$ cat config.mk
export PLATFORM = ihp-sg13g2
export DESIGN_NAME = binary_to_gray_enc_flat
export DESIGN_NICKNAME = d
export VERILOG_FILES = /design/src/rtl/binary_to_gray_enc_if.sv /design/src/rtl/binary_to_gray_enc.sv /design/src/flat_wrapper.sv
export SDC_FILE = /design/constraint.sdc
export NUM_CORES = 1
export LEC_CHECK = 0
export BUFFER_PORTS_ARGS = -buffer_cell sg13g2_buf_2
export CORE_UTILIZATION = 54
export CTS_CLUSTER_SIZE = 4
export DETAILED_ROUTE_END_ITERATION = 8
export GPL_ROUTABILITY_DRIVEN = 1
export MAX_ROUTING_LAYER = Metal4
export PLACE_DENSITY = 0.81
export SYNTH_ARGS = -nofsm -noshare
export SYNTH_HDL_FRONTEND = slang
export SYNTH_SLANG_ARGS = --single-unit
$ cat constraint.sdc
create_clock -name clk -period 1.5 [get_ports clk]
set_clock_uncertainty 0.05 [all_clocks]
set_input_delay 0.15 -clock clk [delete_from_list [all_inputs] [get_ports clk]]
set_output_delay 0.15 -clock clk [all_outputs]
set_load 0.05 [all_outputs]
$ cat src/rtl/binary_to_gray_enc_if.sv
// Stream bundle for the binary-to-Gray encoder: binary input handshake and
// Gray output handshake, with adjacency flag and beat count alongside.
interface binary_to_gray_enc_if #(
  parameter int WIDTH = 8
);
  logic [WIDTH-1:0] in_bin;
  logic             in_valid;
  logic             in_ready;
  logic [WIDTH-1:0] out_gray;
  logic             out_valid;
  logic             out_ready;
  logic             out_adj;
  logic [15:0]      out_cnt;

  modport master (
    output in_bin, in_valid, out_ready,
    input  in_ready, out_gray, out_valid, out_adj, out_cnt
  );

  modport slave (
    input  in_bin, in_valid, out_ready,
    output in_ready, out_gray, out_valid, out_adj, out_cnt
  );
endinterface

$ cat src/rtl/binary_to_gray_enc.sv
// Binary-to-Gray encoder with a single-register output stage, a flag marking
// beats whose Gray code is one bit away from the previous beat, and a beat count.
module binary_to_gray_enc #(
  parameter int WIDTH = 8
) (
  input  logic               clk,
  input  logic               rst,
  binary_to_gray_enc_if.slave bus
);

  typedef enum logic {EMPTY = 1'b0, FULL = 1'b1} state_e;

  state_e           state_q, state_d;
  logic [WIDTH-1:0] gray_q, gray_d;
  logic [WIDTH-1:0] prev_gray_q, prev_gray_d;
  logic             has_prev_q, has_prev_d;
  logic             adj_q, adj_d;
  logic [15:0]      cnt_q, cnt_d;
  logic             accept;
  logic [WIDTH-1:0] gray_in;

  function automatic logic [WIDTH-1:0] to_gray(input logic [WIDTH-1:0] b);
    return b ^ (b >> 1);
  endfunction

  function automatic logic single_bit_diff(input logic [WIDTH-1:0] d);
    return ($countones(d) == 1);
  endfunction

  assign bus.in_ready  = !rst && ((state_q == EMPTY) || bus.out_ready);
  assign bus.out_valid = (state_q == FULL);
  assign bus.out_gray  = gray_q;
  assign bus.out_adj   = adj_q;
  assign bus.out_cnt   = cnt_q;

  assign accept  = bus.in_valid && bus.in_ready;
  assign gray_in = to_gray(bus.in_bin);

  always_comb begin
    state_d     = state_q;
    gray_d      = gray_q;
    prev_gray_d = prev_gray_q;
    has_prev_d  = has_prev_q;
    adj_d       = adj_q;
    cnt_d       = cnt_q;

    case (state_q)
      EMPTY: if (accept) state_d = FULL;
      FULL: begin
        if (accept)             state_d = FULL;
        else if (bus.out_ready) state_d = EMPTY;
      end
    endcase

    if (accept) begin
      gray_d      = gray_in;
      adj_d       = has_prev_q && single_bit_diff(gray_in ^ prev_gray_q);
      cnt_d       = cnt_q + 16'd1;
      prev_gray_d = gray_in;
      has_prev_d  = 1'b1;
    end
  end

  // Output stage register; reset also clears data so outputs are never X.
  always_ff @(posedge clk) begin
    if (rst) begin
      state_q     <= EMPTY;
      gray_q      <= '0;
      prev_gray_q <= '0;
      has_prev_q  <= 1'b0;
      adj_q       <= 1'b0;
      cnt_q       <= 16'd0;
    end else begin
      state_q     <= state_d;
      gray_q      <= gray_d;
      prev_gray_q <= prev_gray_d;
      has_prev_q  <= has_prev_d;
      adj_q       <= adj_d;
      cnt_q       <= cnt_d;
    end
  end

endmodule

$ cat src/flat_wrapper.sv
// flat-port wrapper written by rule: the top's interface ports become plain ports
module binary_to_gray_enc_flat 
#(
  parameter int WIDTH = 8
)
  (clk, rst, bus_in_bin, bus_in_valid, bus_out_ready, bus_in_ready, bus_out_gray, bus_out_valid, bus_out_adj, bus_out_cnt);
  binary_to_gray_enc_if #(.WIDTH(WIDTH)) bus_i ();
  input  logic clk;
  input  logic rst;
  input wire logic [$bits(bus_i.in_bin)-1:0] bus_in_bin;
  input wire logic [$bits(bus_i.in_valid)-1:0] bus_in_valid;
  input wire logic [$bits(bus_i.out_ready)-1:0] bus_out_ready;
  output wire logic [$bits(bus_i.in_ready)-1:0] bus_in_ready;
  output wire logic [$bits(bus_i.out_gray)-1:0] bus_out_gray;
  output wire logic [$bits(bus_i.out_valid)-1:0] bus_out_valid;
  output wire logic [$bits(bus_i.out_adj)-1:0] bus_out_adj;
  output wire logic [$bits(bus_i.out_cnt)-1:0] bus_out_cnt;
  assign bus_i.in_bin = bus_in_bin;
  assign bus_i.in_valid = bus_in_valid;
  assign bus_i.out_ready = bus_out_ready;
  assign bus_in_ready = bus_i.in_ready;
  assign bus_out_gray = bus_i.out_gray;
  assign bus_out_valid = bus_i.out_valid;
  assign bus_out_adj = bus_i.out_adj;
  assign bus_out_cnt = bus_i.out_cnt;
  binary_to_gray_enc #(.WIDTH(WIDTH)) u_core (.clk(clk), .rst(rst), .bus(bus_i));
endmodule
Yosys cells after proc, flatten, opt, wreduce, memory -nomap -nowiden
Index checks and enable logic that the tools add are counted.
W data, S select, Z words.
{ "totals": {"input_bits": 12, "out_inout_bits": 27, "ff_bits": 27, "elab_cells": 26} }
{ "op_classes": {"n_bitwise": 3, "n_addsub": 8, "n_mux": 4, "eq_ne": 1, "reduce_logical": 5} }
{ "ops": {"columns": ["operator", "count"], "rows": [
  ["$add A32 B32 Y32", 3],
  ["$eq A32 B2 Y1 const B", 1],
  ["$add A16 B1 Y16 const B", 1],
  ["$add A1 B1 Y2", 4],
  ["$xor A8 B7 Y8", 1],
  ["$xor A8 B8 Y8", 1],
  ["$logic_and A1 B1 Y1", 3],
  ["$mux W1", 3],
  ["$pmux W1 S2", 1],
  ["$logic_not A1 Y1", 1],
  ["$logic_or A1 B1 Y1", 1],
  ["$not A1 Y1", 1]
]} }

Logic depth before layout (Yosys ltp)
Gate-level depths: netlist of the first run.
{ "depth": {"depth_word": 7, "ltp_mapped": 7, "depth_no_buf": 5} }

Worst setup path after synthesis of the first run
Ideal clock, no wire load.
{ "synth_timing": {"path_type": "register to register", "startpoint": "register u_core.cnt_q[4], in the netlist u_core.bus.out_cnt[4]", "endpoint": "register u_core.cnt_q[14], in the netlist u_core.bus.out_cnt[14]", "synth_period_minus_slack_ps": 1305, "setup_ps": 122, "slack_ps": 195, "stages_incl_launch_ff": 6, "t_arrival_ps": 1133, "required_ps": 1328, "path_buffers": 0, "cell_sequence": "dfrbpq_1 > and3_1 > and4_2 > nand4_1 > nor2_2 > mux2_1"} }
{ "synth_between": {"elab_chain_cells": 1} }
{ "synth_lines": {"columns": ["item", "line_no", "rtl"], "rows": [
  ["start: declaration", "binary_to_gray_enc.sv:18", "logic [15:0] cnt_q, cnt_d;"],
  ["start signal: assignment", "binary_to_gray_enc.sv:79", "cnt_q <= cnt_d;"],
  ["$add A16 B1 Y16", "binary_to_gray_enc.sv:58", "cnt_d = cnt_q + 16'd1;"]
]} }
Every way passes these cells.
A chain may end at the register's enable or synchronous reset.

Worst setup path after layout of the first run
{ "layout_timing": {"startpoint": "register u_core.state_q, in the netlist u_core.bus.out_valid", "endpoint": "register u_core.cnt_q[6], in the netlist u_core.bus.out_cnt[6]"} }
{ "layout_between": {"elab_chain_cells": 4} }
{ "layout_lines": {"columns": ["item", "line_no", "rtl"], "rows": [
  ["start: declaration", "binary_to_gray_enc.sv:13", "state_e state_q, state_d;"],
  ["start signal: assignment", "binary_to_gray_enc.sv:74", "state_q <= state_d;"],
  ["$not A1 Y1", "binary_to_gray_enc.sv:30", "assign bus.in_ready = !rst && ((state_q == EMPTY) || bus.out_ready);"],
  ["$logic_or A1 B1 Y1", "binary_to_gray_enc.sv:30", null],
  ["$logic_and A1 B1 Y1", "binary_to_gray_enc.sv:30", null],
  ["$logic_and A1 B1 Y1", "binary_to_gray_enc.sv:36", "assign accept = bus.in_valid && bus.in_ready;"]
]} }
Every way passes these cells.

==> flow_summary.toml, run 1 <==
[cts]
htreeDepth = 2
cts_tree = "built"
cts_root_buf = "buf_4"
clk_latency_ns = 0.20
cts_made_buffers = 5
cts_sinks = 27
cts.path.max_buffers = 2
hold_buffers = 0
cts_resized = 0
cts_setup_buffers = 0
path_clk_slew_ns = 0.05

[timing]
hold_viol = 0
max_slew_margin_pct = 88.2
drv_slew = 0
fin_crit_ns = 1.27
finalCritPeriodShare_pct = 84.9
finalSetupViolCount = 0
drv_fanout = 0
rsz0062_at_grt = "no"
clock.fmax_ghz = 0.785
fin_setup_tns_ns = 0
worstMarginPinSlew_ns = 0.295

[routing]
via_per_inst = 5.18
vias = 1212
drcViolationCount = 0
ant_nets = 0
firstDrtPassIters = 4
drt-total-wl_um = 4880
drtIter0Drc = 34
wl_per_cell_um = 20.9

[finish]
layout-drive-gt1-share_pct = 19.7
fin_cells = 234
antenna_cells = 0
nets = 247
nFillCells = 243
syn2layout_area_growth_pct = 20.5
final_area_um2 = 3390

[die]
die_y_um = 107
num_rows = 18
dieArea_um2 = 11500
tap_cells = 0
die_x_um = 107
io_pins = 39
core_area_um2 = 4870
start_util_pct = 57.8

[power]
cellLeakagePower_nw = 109
total_power_mw = 1.49
vdd.ir_drop.worst_uv = 2240
power-per-cell-area_nw_per_um2 = 439

[synthesis]
synth-seq-cells = 27
ys_warn_count = 1
yosysUniqueCellTypes = 27
syn_area_um2 = 2810
synth_top_area_cell = "dfrbpq_1"
syn_area_per_cell_um2 = 17.1
synth_top_area_share_pct = 47.1
synth_cells = 164
yosysSeqAreaShare_pct = 47.1
synthTopCellsByArea = "dfrbpq_1 (47%), xnor2_1 (9.3%), xor2_1 (7.7%)"

[place]
hpwlAfterDp_um = 3990
port_buffers = 38
place_area_um2 = 3310
dp.cells = 228
place_congestion = 0.588

[setup_path]
ff2ff_path_depth = 6
path_class = "flip-flop to flip-flop"
start_kind = "flip-flop"
required_ns = 1.52
worstPathMaxFanout = 7
critPathArrivalTime_ns = 1.30
cp-end-kind = "flip-flop"
r2r-end = "u_core.bus.out_cnt[6]"
r2r_slack_ns = 0.23
r2r-start = "u_core.bus.out_valid"

[hold_path]
hold_depth = 2
hp-start = "rst"
hold_path_end = "u_core.bus.out_cnt[0]"
hold_path_class = "primary input to flip-flop"

[global_routing]
antenna_found_initial = 0
grt_overflow_total = 0
grt_max_degree = 9
grt_pass1_vias = 1270
grt_pass1_wl_um = 7800
grtUsageTotal_pct = 8.80

[flow_run]
drv_cap = 0

[status]
status = "completed"
==> power by group <==
group / total (mW) / internal (mW) / switching [mW]
Combinational: 0.200 / 0.0767 / 0.123
Sequential: 1.01 / 0.999 / 0.0124
Clock: 0.276 / 0.125 / 0.151
==> flip-flops by register name, summed over array words and instances, names as in the netlist <==
register,flops
u_core.bus.out_cnt,16
u_core.bus.out_adj,1
u_core.has_prev_q,1
u_core.bus.out_gray,8
u_core.bus.out_valid,1
==> cell type report <==
type,instances,area (um^2),share of cell area (%)
tie cells,27,196,5.79
clock buffers,5,72.6,2.14
flip-flops and latches,27,1320,39.1
inverters,5,27.2,0.804
multi-input cells,124,1370,40.4
clock inverters,1,5.44,0.161
repair buffers,45,396,11.7
==> worst max-delay path: stages (launching register included) <==
cell and delay, ns:
dfrbpq_1 0.20, nor2b_1 0.10, nor4_2 0.24, buf_1 0.21
nand4_1 0.16, xor2_1 0.14, nor2_1 0.06
==> metrics by stage <==
step	hold WS [ns]	utilization, %	setup WS, ns
after floorplan	0.226	-	0.195
after global placement	0.227	68.0	0.275
after detailed placement	0.256	68.0	0.206
after CTS	0.0694	69.6	0.228
after global routing	0.0715	69.6	0.110
final	0.0728	69.6	0.226
==> synth_stat cells <==
master	n
a21o_1	1
a21oi_1	3
a221oi_1	1
and2_1	4
and3_1	6
and4_2	1
buf_1	3
buf_2	2
buf_8	2
dfrbpq_1	27
inv_1	5
mux2_1	4
nand2_1	4
nand2b_1	1
nand3_1	8
nand4_1	9
nor2_1	23
nor2_2	1
nor2b_1	8
nor3_1	6
nor4_1	1
nor4_2	1
o21ai_1	8
or3_1	1
tiehi	1
xnor2_1	18
xor2_1	15
==> routing by layer <==
layer / GRT usage, % / wire, um / up-vias
Metal1: - / - / 687
Metal2: 17.3 / 2960 / 511
Metal3: 8.90 / 1870 / 14
Metal4: 0.128 / 55 / 0
Metal5: - / 0 / -
==> worst max path at each step <==
stage	startpoint	endpoint	slack, ns	depth (start not counted)
final	u_core.bus.out_valid	u_core.bus.out_cnt[6]	0.23	6
after global routing	u_core.bus.out_valid	u_core.bus.out_cnt[7]	0.11	6
after CTS	u_core.bus.out_valid	u_core.bus.out_cnt[6]	0.23	6
after detailed placement	rst	u_core.bus.out_gray[2]	0.21	6
after global placement	rst	u_core.bus.out_gray[4]	0.28	6
after floorplan	u_core.bus.out_cnt[4]	u_core.bus.out_cnt[14]	0.20	5
==> logic make-up after synthesis <==
| family | Yosys count | share of synthesized area [%] |
|---|---|---|
| muxes | 4 | 2.58 |
| other | 1 | 0.258 |
| and+or+nand+nor | 74 | 24.5 |
| xor gates and xnor gates | 33 | 17.0 |
| DFF | 27 | 47.1 |
| AOI/OAI and AO/OA | 13 | 4.52 |
| buffers and inverters | 12 | 4.07 |
==> cells in the final DEF, fill, tap and decap left out, drive strengths merged <==
master,n
inv,6
nor3,6
dfrbpq,27
nand2,4
a21o,1
and4,1
and2,4
buf,50
nor4,2
a21oi,3
nand3,8
mux2,4
nand2b,1
xor2,15
nor2,24
nand4,9
or3,1
tiehi,27
o21ai,8
and3,6
nor2b,8
a221oi,1
xnor2,18
(Power assumes the default switching activity.)
==> inputs of run 2 (changes only) <==
ABC_AREA = 1   (was default)
CORE_UTILIZATION = 48   (was 54)
PLACE_DENSITY = 0.77   (was 0.81)
clock period = 1.1 ns   (was 1.5 ns; I/O delays follow)
==> flow_summary.toml, run 2 <==
[status]
status = "finished with violations"
violations = "setup timing"

[finish]
antenna_cells = 0
layout-drive-gt1-share_pct = 31.1
largest_reg_flops = 16
nFillCells = 229
final_common_cell = "buf_1"
layout_common_cells = "buf_1 (50), buf_2 (44), tiehi (27)"
nets = 291
syn2layout_area_growth_pct = 44.1

[routing]
wl_per_cell_um = 19.8
ant_nets = 0
via_per_inst = 4.91
firstDrtPassIters = 4
drcViolationCount = 0
drtIter0Drc = 115
drt-total-wl_um = 5550
vias = 1374

[global_routing]
grt_overflow_total = 0
grt_max_degree = 9
grt_pass1_wl_um = 8320
grt_pass1_vias = 1372
antenna_found_initial = 0
grtUsageTotal_pct = 9.22

[cts]
clk_latency_ns = 0.19
htreeDepth = 2
cts_made_buffers = 5
path_clk_slew_ns = 0.05
hold_buffers = 0
cts_root_buf = "buf_4"
cts_tree = "built"
cts.path.max_buffers = 2
cts_sinks = 27

[synthesis]
synth_cells = 158
yosysUniqueCellTypes = 23
synth-seq-cells = 27
synth_most_common_cell = "dfrbpq_1"
synth_top_area_cell = "dfrbpq_1"
yosysSeqAreaShare_pct = 52.2
synth_common_cells = "dfrbpq_1 (27), nor2_1 (22), inv_1 (16), xnor2_1 (16), nor3_1 (14)"
synth_top_area_share_pct = 52.2
syn_area_per_cell_um2 = 16.0
ys_warn_count = 1
synthFlopType = "dfrbpq_1"
syn_area_um2 = 2530
synthTopCellsByArea = "dfrbpq_1 (52%), xnor2_1 (9.2%), nor2_1 (6.3%)"

[hold_path]
hold_path_class = "primary input to flip-flop"

[setup_path]
critPathArrivalTime_ns = 1.49
cp-end-kind = "flip-flop"
path_class = "flip-flop to flip-flop"
required_ns = 1.13
worstPathMaxFanout = 5
start_kind = "flip-flop"

[die]
tap_cells = 0
num_rows = 18
die_x_um = 108
io_pins = 39
core_area_um2 = 4900
dieArea_um2 = 11600
die_y_um = 108
start_util_pct = 51.7

[timing]
worstMarginPinSlew_ns = 0.181
fin_setup_tns_ns = -2.30
finalSetupViolCount = 15
clock.fmax_ghz = 0.688
rsz0062_at_grt = "yes"
fin_crit_ns = 1.45
max_slew_margin_pct = 92.8
whs_ns = 0.0734
drv_slew = 0
finalCritPeriodShare_pct = 132
drv_fanout = 0
setup_slack_ns = -0.355
hold_viol = 0

[place]
port_buffers = 38
place_congestion = 0.586
hpwlAfterDp_um = 3990

[flow_run]
drv_cap = 0

[power]
power-per-cell-area_nw_per_um2 = 572
vdd.ir_drop.worst_uv = 6930
cellLeakagePower_nw = 99.3
## run 2: area by class of cell
cell class | count | area [um^2] | share of cell area, %
sequential | 27 | 1340 | 36.7
multi-input combinational | 108 | 1140 | 31.3
timing repair buffer | 93 | 771 | 21.1
tie | 27 | 196 | 5.37
inverter | 17 | 107 | 2.93
clock buffer | 7 | 87.1 | 2.39
clock inverter | 1 | 5.44 | 0.149
## run 2: cells by family (layout without fill, tap and decap cells)
| group | Yosys count | after routing | share of synthesized area (%) |
|---|---|---|---|
| other | 1 | 27 | 0.287 |
| DFF | 27 | 27 | 52.2 |
| AOI/OAI and AO/OA | 18 | 18 | 6.81 |
| xor gates and xnor gates | 19 | 19 | 10.9 |
| buffers and inverters | 22 | 118 | 5.80 |
| and+or+nand+nor | 71 | 71 | 24.0 |
## run 2: layer usage
layer | track usage [%] | wire length [um] | share of wire, %
Metal2 | 19.7 | 3380 | 61
Metal3 | 8.30 | 1880 | 34
Metal4 | 0 | 290 | 5.2
Metal5 | - | 0 | 0
## run 2: through the flow
step / setup slack, ns / instances / total power [mW] / util [%] / area (um^2)
2_1_floorplan: -0.418 / 184 / 1.60 / - / 2750
6_report: -0.355 / 280 / 2.09 / 74.5 / 3650
5_1_grt: -0.494 / 280 / 2.17 / 74.5 / 3650
3_5_place_dp: -0.330 / 257 / 1.69 / 68.0 / 3330
4_1_cts: -0.331 / 288 / 2.08 / 73.9 / 3620
3_3_place_gp: -0.228 / 257 / 1.68 / 68.0 / 3330
## run 2: repair_timing
action | CTS | global route
pin swaps | 4 | 7
setup buffers | 28 | 9
gates resized for setup | 11 | 20
setup endpoints to repair | 12 | 25
## run 2: final timing paths
check,start,to,slack [ns],cells after the start
worst max-delay path,u_core.bus.out_valid,u_core.bus.out_cnt[15],-0.35,11
worst max register to register,u_core.bus.out_valid,u_core.bus.out_cnt[15],-0.35,11
worst min-delay path,bus_in_bin[7],u_core.bus.out_gray[7],0.07,3
worst min register to register,u_core.bus.out_gray[3],u_core.bus.out_gray[3],0.26,2
## run 2: critical path: stages, from the launching register on
cell,delay (ns)
dfrbpq_2,0.19
nand2_2,0.05
nand3_1,0.13
nor3_2,0.11
nand3_1,0.13
nor3_2,0.11
nand3_1,0.13
nor3_2,0.18
buf_1,0.11
nand3_1,0.06
nand2_1,0.04
nor2b_1,0.04
## run 2: power by group
group	switching, mW	total, mW	internal (mW)
combinational	0.181	0.306	0.125
sequential	0.0161	1.38	1.37
clock	0.209	0.400	0.191
==> inputs of run 3 (changes only) <==
SETUP_SLACK_MARGIN = 0.02   (was default)
==> flow_summary.toml, run 3 (synthesis gave the netlist of run 2 again) <==
[power]
total_power_mw = 2.10
vdd.ir_drop.worst_uv = 6380
power-per-cell-area_nw_per_um2 = 572
cellLeakagePower_nw = 97.9

[die]
tap_cells = 0
die_x_um = 108
num_rows = 18
start_util_pct = 51.7
core_area_um2 = 4900
io_pins = 39
die_y_um = 108
dieArea_um2 = 11600

[hold_path]
hold_path_class = "primary input to flip-flop"

[setup_path]
cp_top_family = "simple AND/OR/NAND/NOR gates"
crit_chain = "nand2_2 > nand2b_1 > nor3_2 > nand3_1 > nor3_2 > nand3_1 > nor3_2 > and2_1 > nor2_1 > nor2_1"
crit_path_frequent_cell = "nor3_2"
required_ns = 1.13
critPathArrivalTime_ns = 1.56
cp-end-kind = "flip-flop"
path_class = "flip-flop to flip-flop"
worstPathMaxFanout = 5
cp_slowest_cell = "dfrbpq_2"
slowest_delay_ns = 0.20
start_kind = "flip-flop"
cp_num_buf_inv = 0

[routing]
maxUsedRoutingLayer = "Metal4"
drt-metal2-wl_um = 3430
drcViolationCount = 0
dr_wl_metal3_um = 2000
drt-total-wl_um = 5700
drtIter0Drc = 84
ant_nets = 0
wl_per_cell_um = 20.6
vias = 1390
via_per_inst = 5.02
firstDrtPassIters = 4
metal4_length_um = 267

[timing]
drv_slew = 0
fin_crit_ns = 1.53
drv_fanout = 0
clock.fmax_ghz = 0.652
hold_viol = 0
worstMarginPinSlew_ns = 0.223
finalSetupViolCount = 10
setup_slack_ns = -0.433
fin_setup_tns_ns = -2.49
max_slew_margin_pct = 91.1
finalCritPeriodShare_pct = 139
rsz0062_at_grt = "yes"

[finish]
antenna_cells = 0
nets = 289
final_common_cell = "buf_2"
fin_util_pct = 75.0
fin_cells = 277
syn2layout_area_growth_pct = 45.1
layout-drive-gt1-share_pct = 36.1
layout_common_cells = "buf_2 (46), buf_1 (44), tiehi (27)"
largest_reg_flops = 16

[cts]
clk_latency_ns = 0.20
htreeDepth = 2
cts_sinks = 27
hold_buffers = 0
cts_tree = "built"
cts.path.max_buffers = 2
cts_made_buffers = 5
path_clk_slew_ns = 0.05
cts_root_buf = "buf_4"

[status]
status = "finished with violations"
violations = "setup timing"

[global_routing]
grt_max_degree = 9
grt_pass1_wl_um = 9030
antenna_found_initial = 0
grtUsageTotal_pct = 9.97
grt_pass1_vias = 1424
grt_overflow_total = 0

[place]
dp.cells = 256
hpwlAfterDp_um = 4150
place_congestion = 0.607
port_buffers = 38
place_ws_ns = -0.367

[flow_run]
drv_cap = 0
==> run 3: timing repair <==
item                       in CTS  in global routing
pin swaps                      15                 19
setup endpoints to repair      16                 22
gates resized for setup        20                 24
setup buffers                  29                  9
==> run 3: where the power goes <==
| group | total, mW | internal (mW) | switching, mW |
|---|---|---|---|
| Clock | 0.398 | 0.181 | 0.217 |
| Combinational | 0.322 | 0.132 | 0.189 |
| Sequential | 1.38 | 1.37 | 0.0155 |
| Total | 2.10 | 1.68 | 0.422 |
==> run 3: layout make-up <==
type                            instances  area (um^2)
Timing Repair Buffer                   91          767
Multi-Input combinational cell        108         1180
Fill cell                             233         1220
Tie cell                               27          196
Sequential cell                        27         1340
Inverter                               17          109
Clock buffer                            6         79.8
Clock inverter                          1         5.44
==> run 3: worst paths after layout <==
check / cells past startpoint / end / slack [ns] / start
max: 10 / u_core.bus.out_cnt[14] / -0.43 / u_core.bus.out_cnt[2]
min: 3 / u_core.bus.out_gray[7] / 0.07 / bus_in_bin[7]
max reg2reg: 10 / u_core.bus.out_cnt[14] / -0.43 / u_core.bus.out_cnt[2]
min reg2reg: 2 / u_core.bus.out_gray[3] / 0.27 / u_core.bus.out_gray[3]
==> run 3: through the flow <==
step	hold slack [ns]	cell area, um^2
after floorplan	0.171	2750
after global placement	0.248	3330
final	0.0663	3670
after global routing	0.0521	3670
after CTS	0.0566	3620
after detailed placement	0.255	3330
==> run 3: worst register-to-register path, delay by kind of cell (launching register included) <==
kind | cells | stage delay [ns]
and+or+nand+nor | 10 | 1.17
DFF | 1 | 0.20
==> run 3: routing by layer <==
layer,vias up,GRT usage [%]
Metal2,600,20.5
Metal1,745,-
Metal4,0,0.508
Metal3,45,9.14
Metal5,-,-
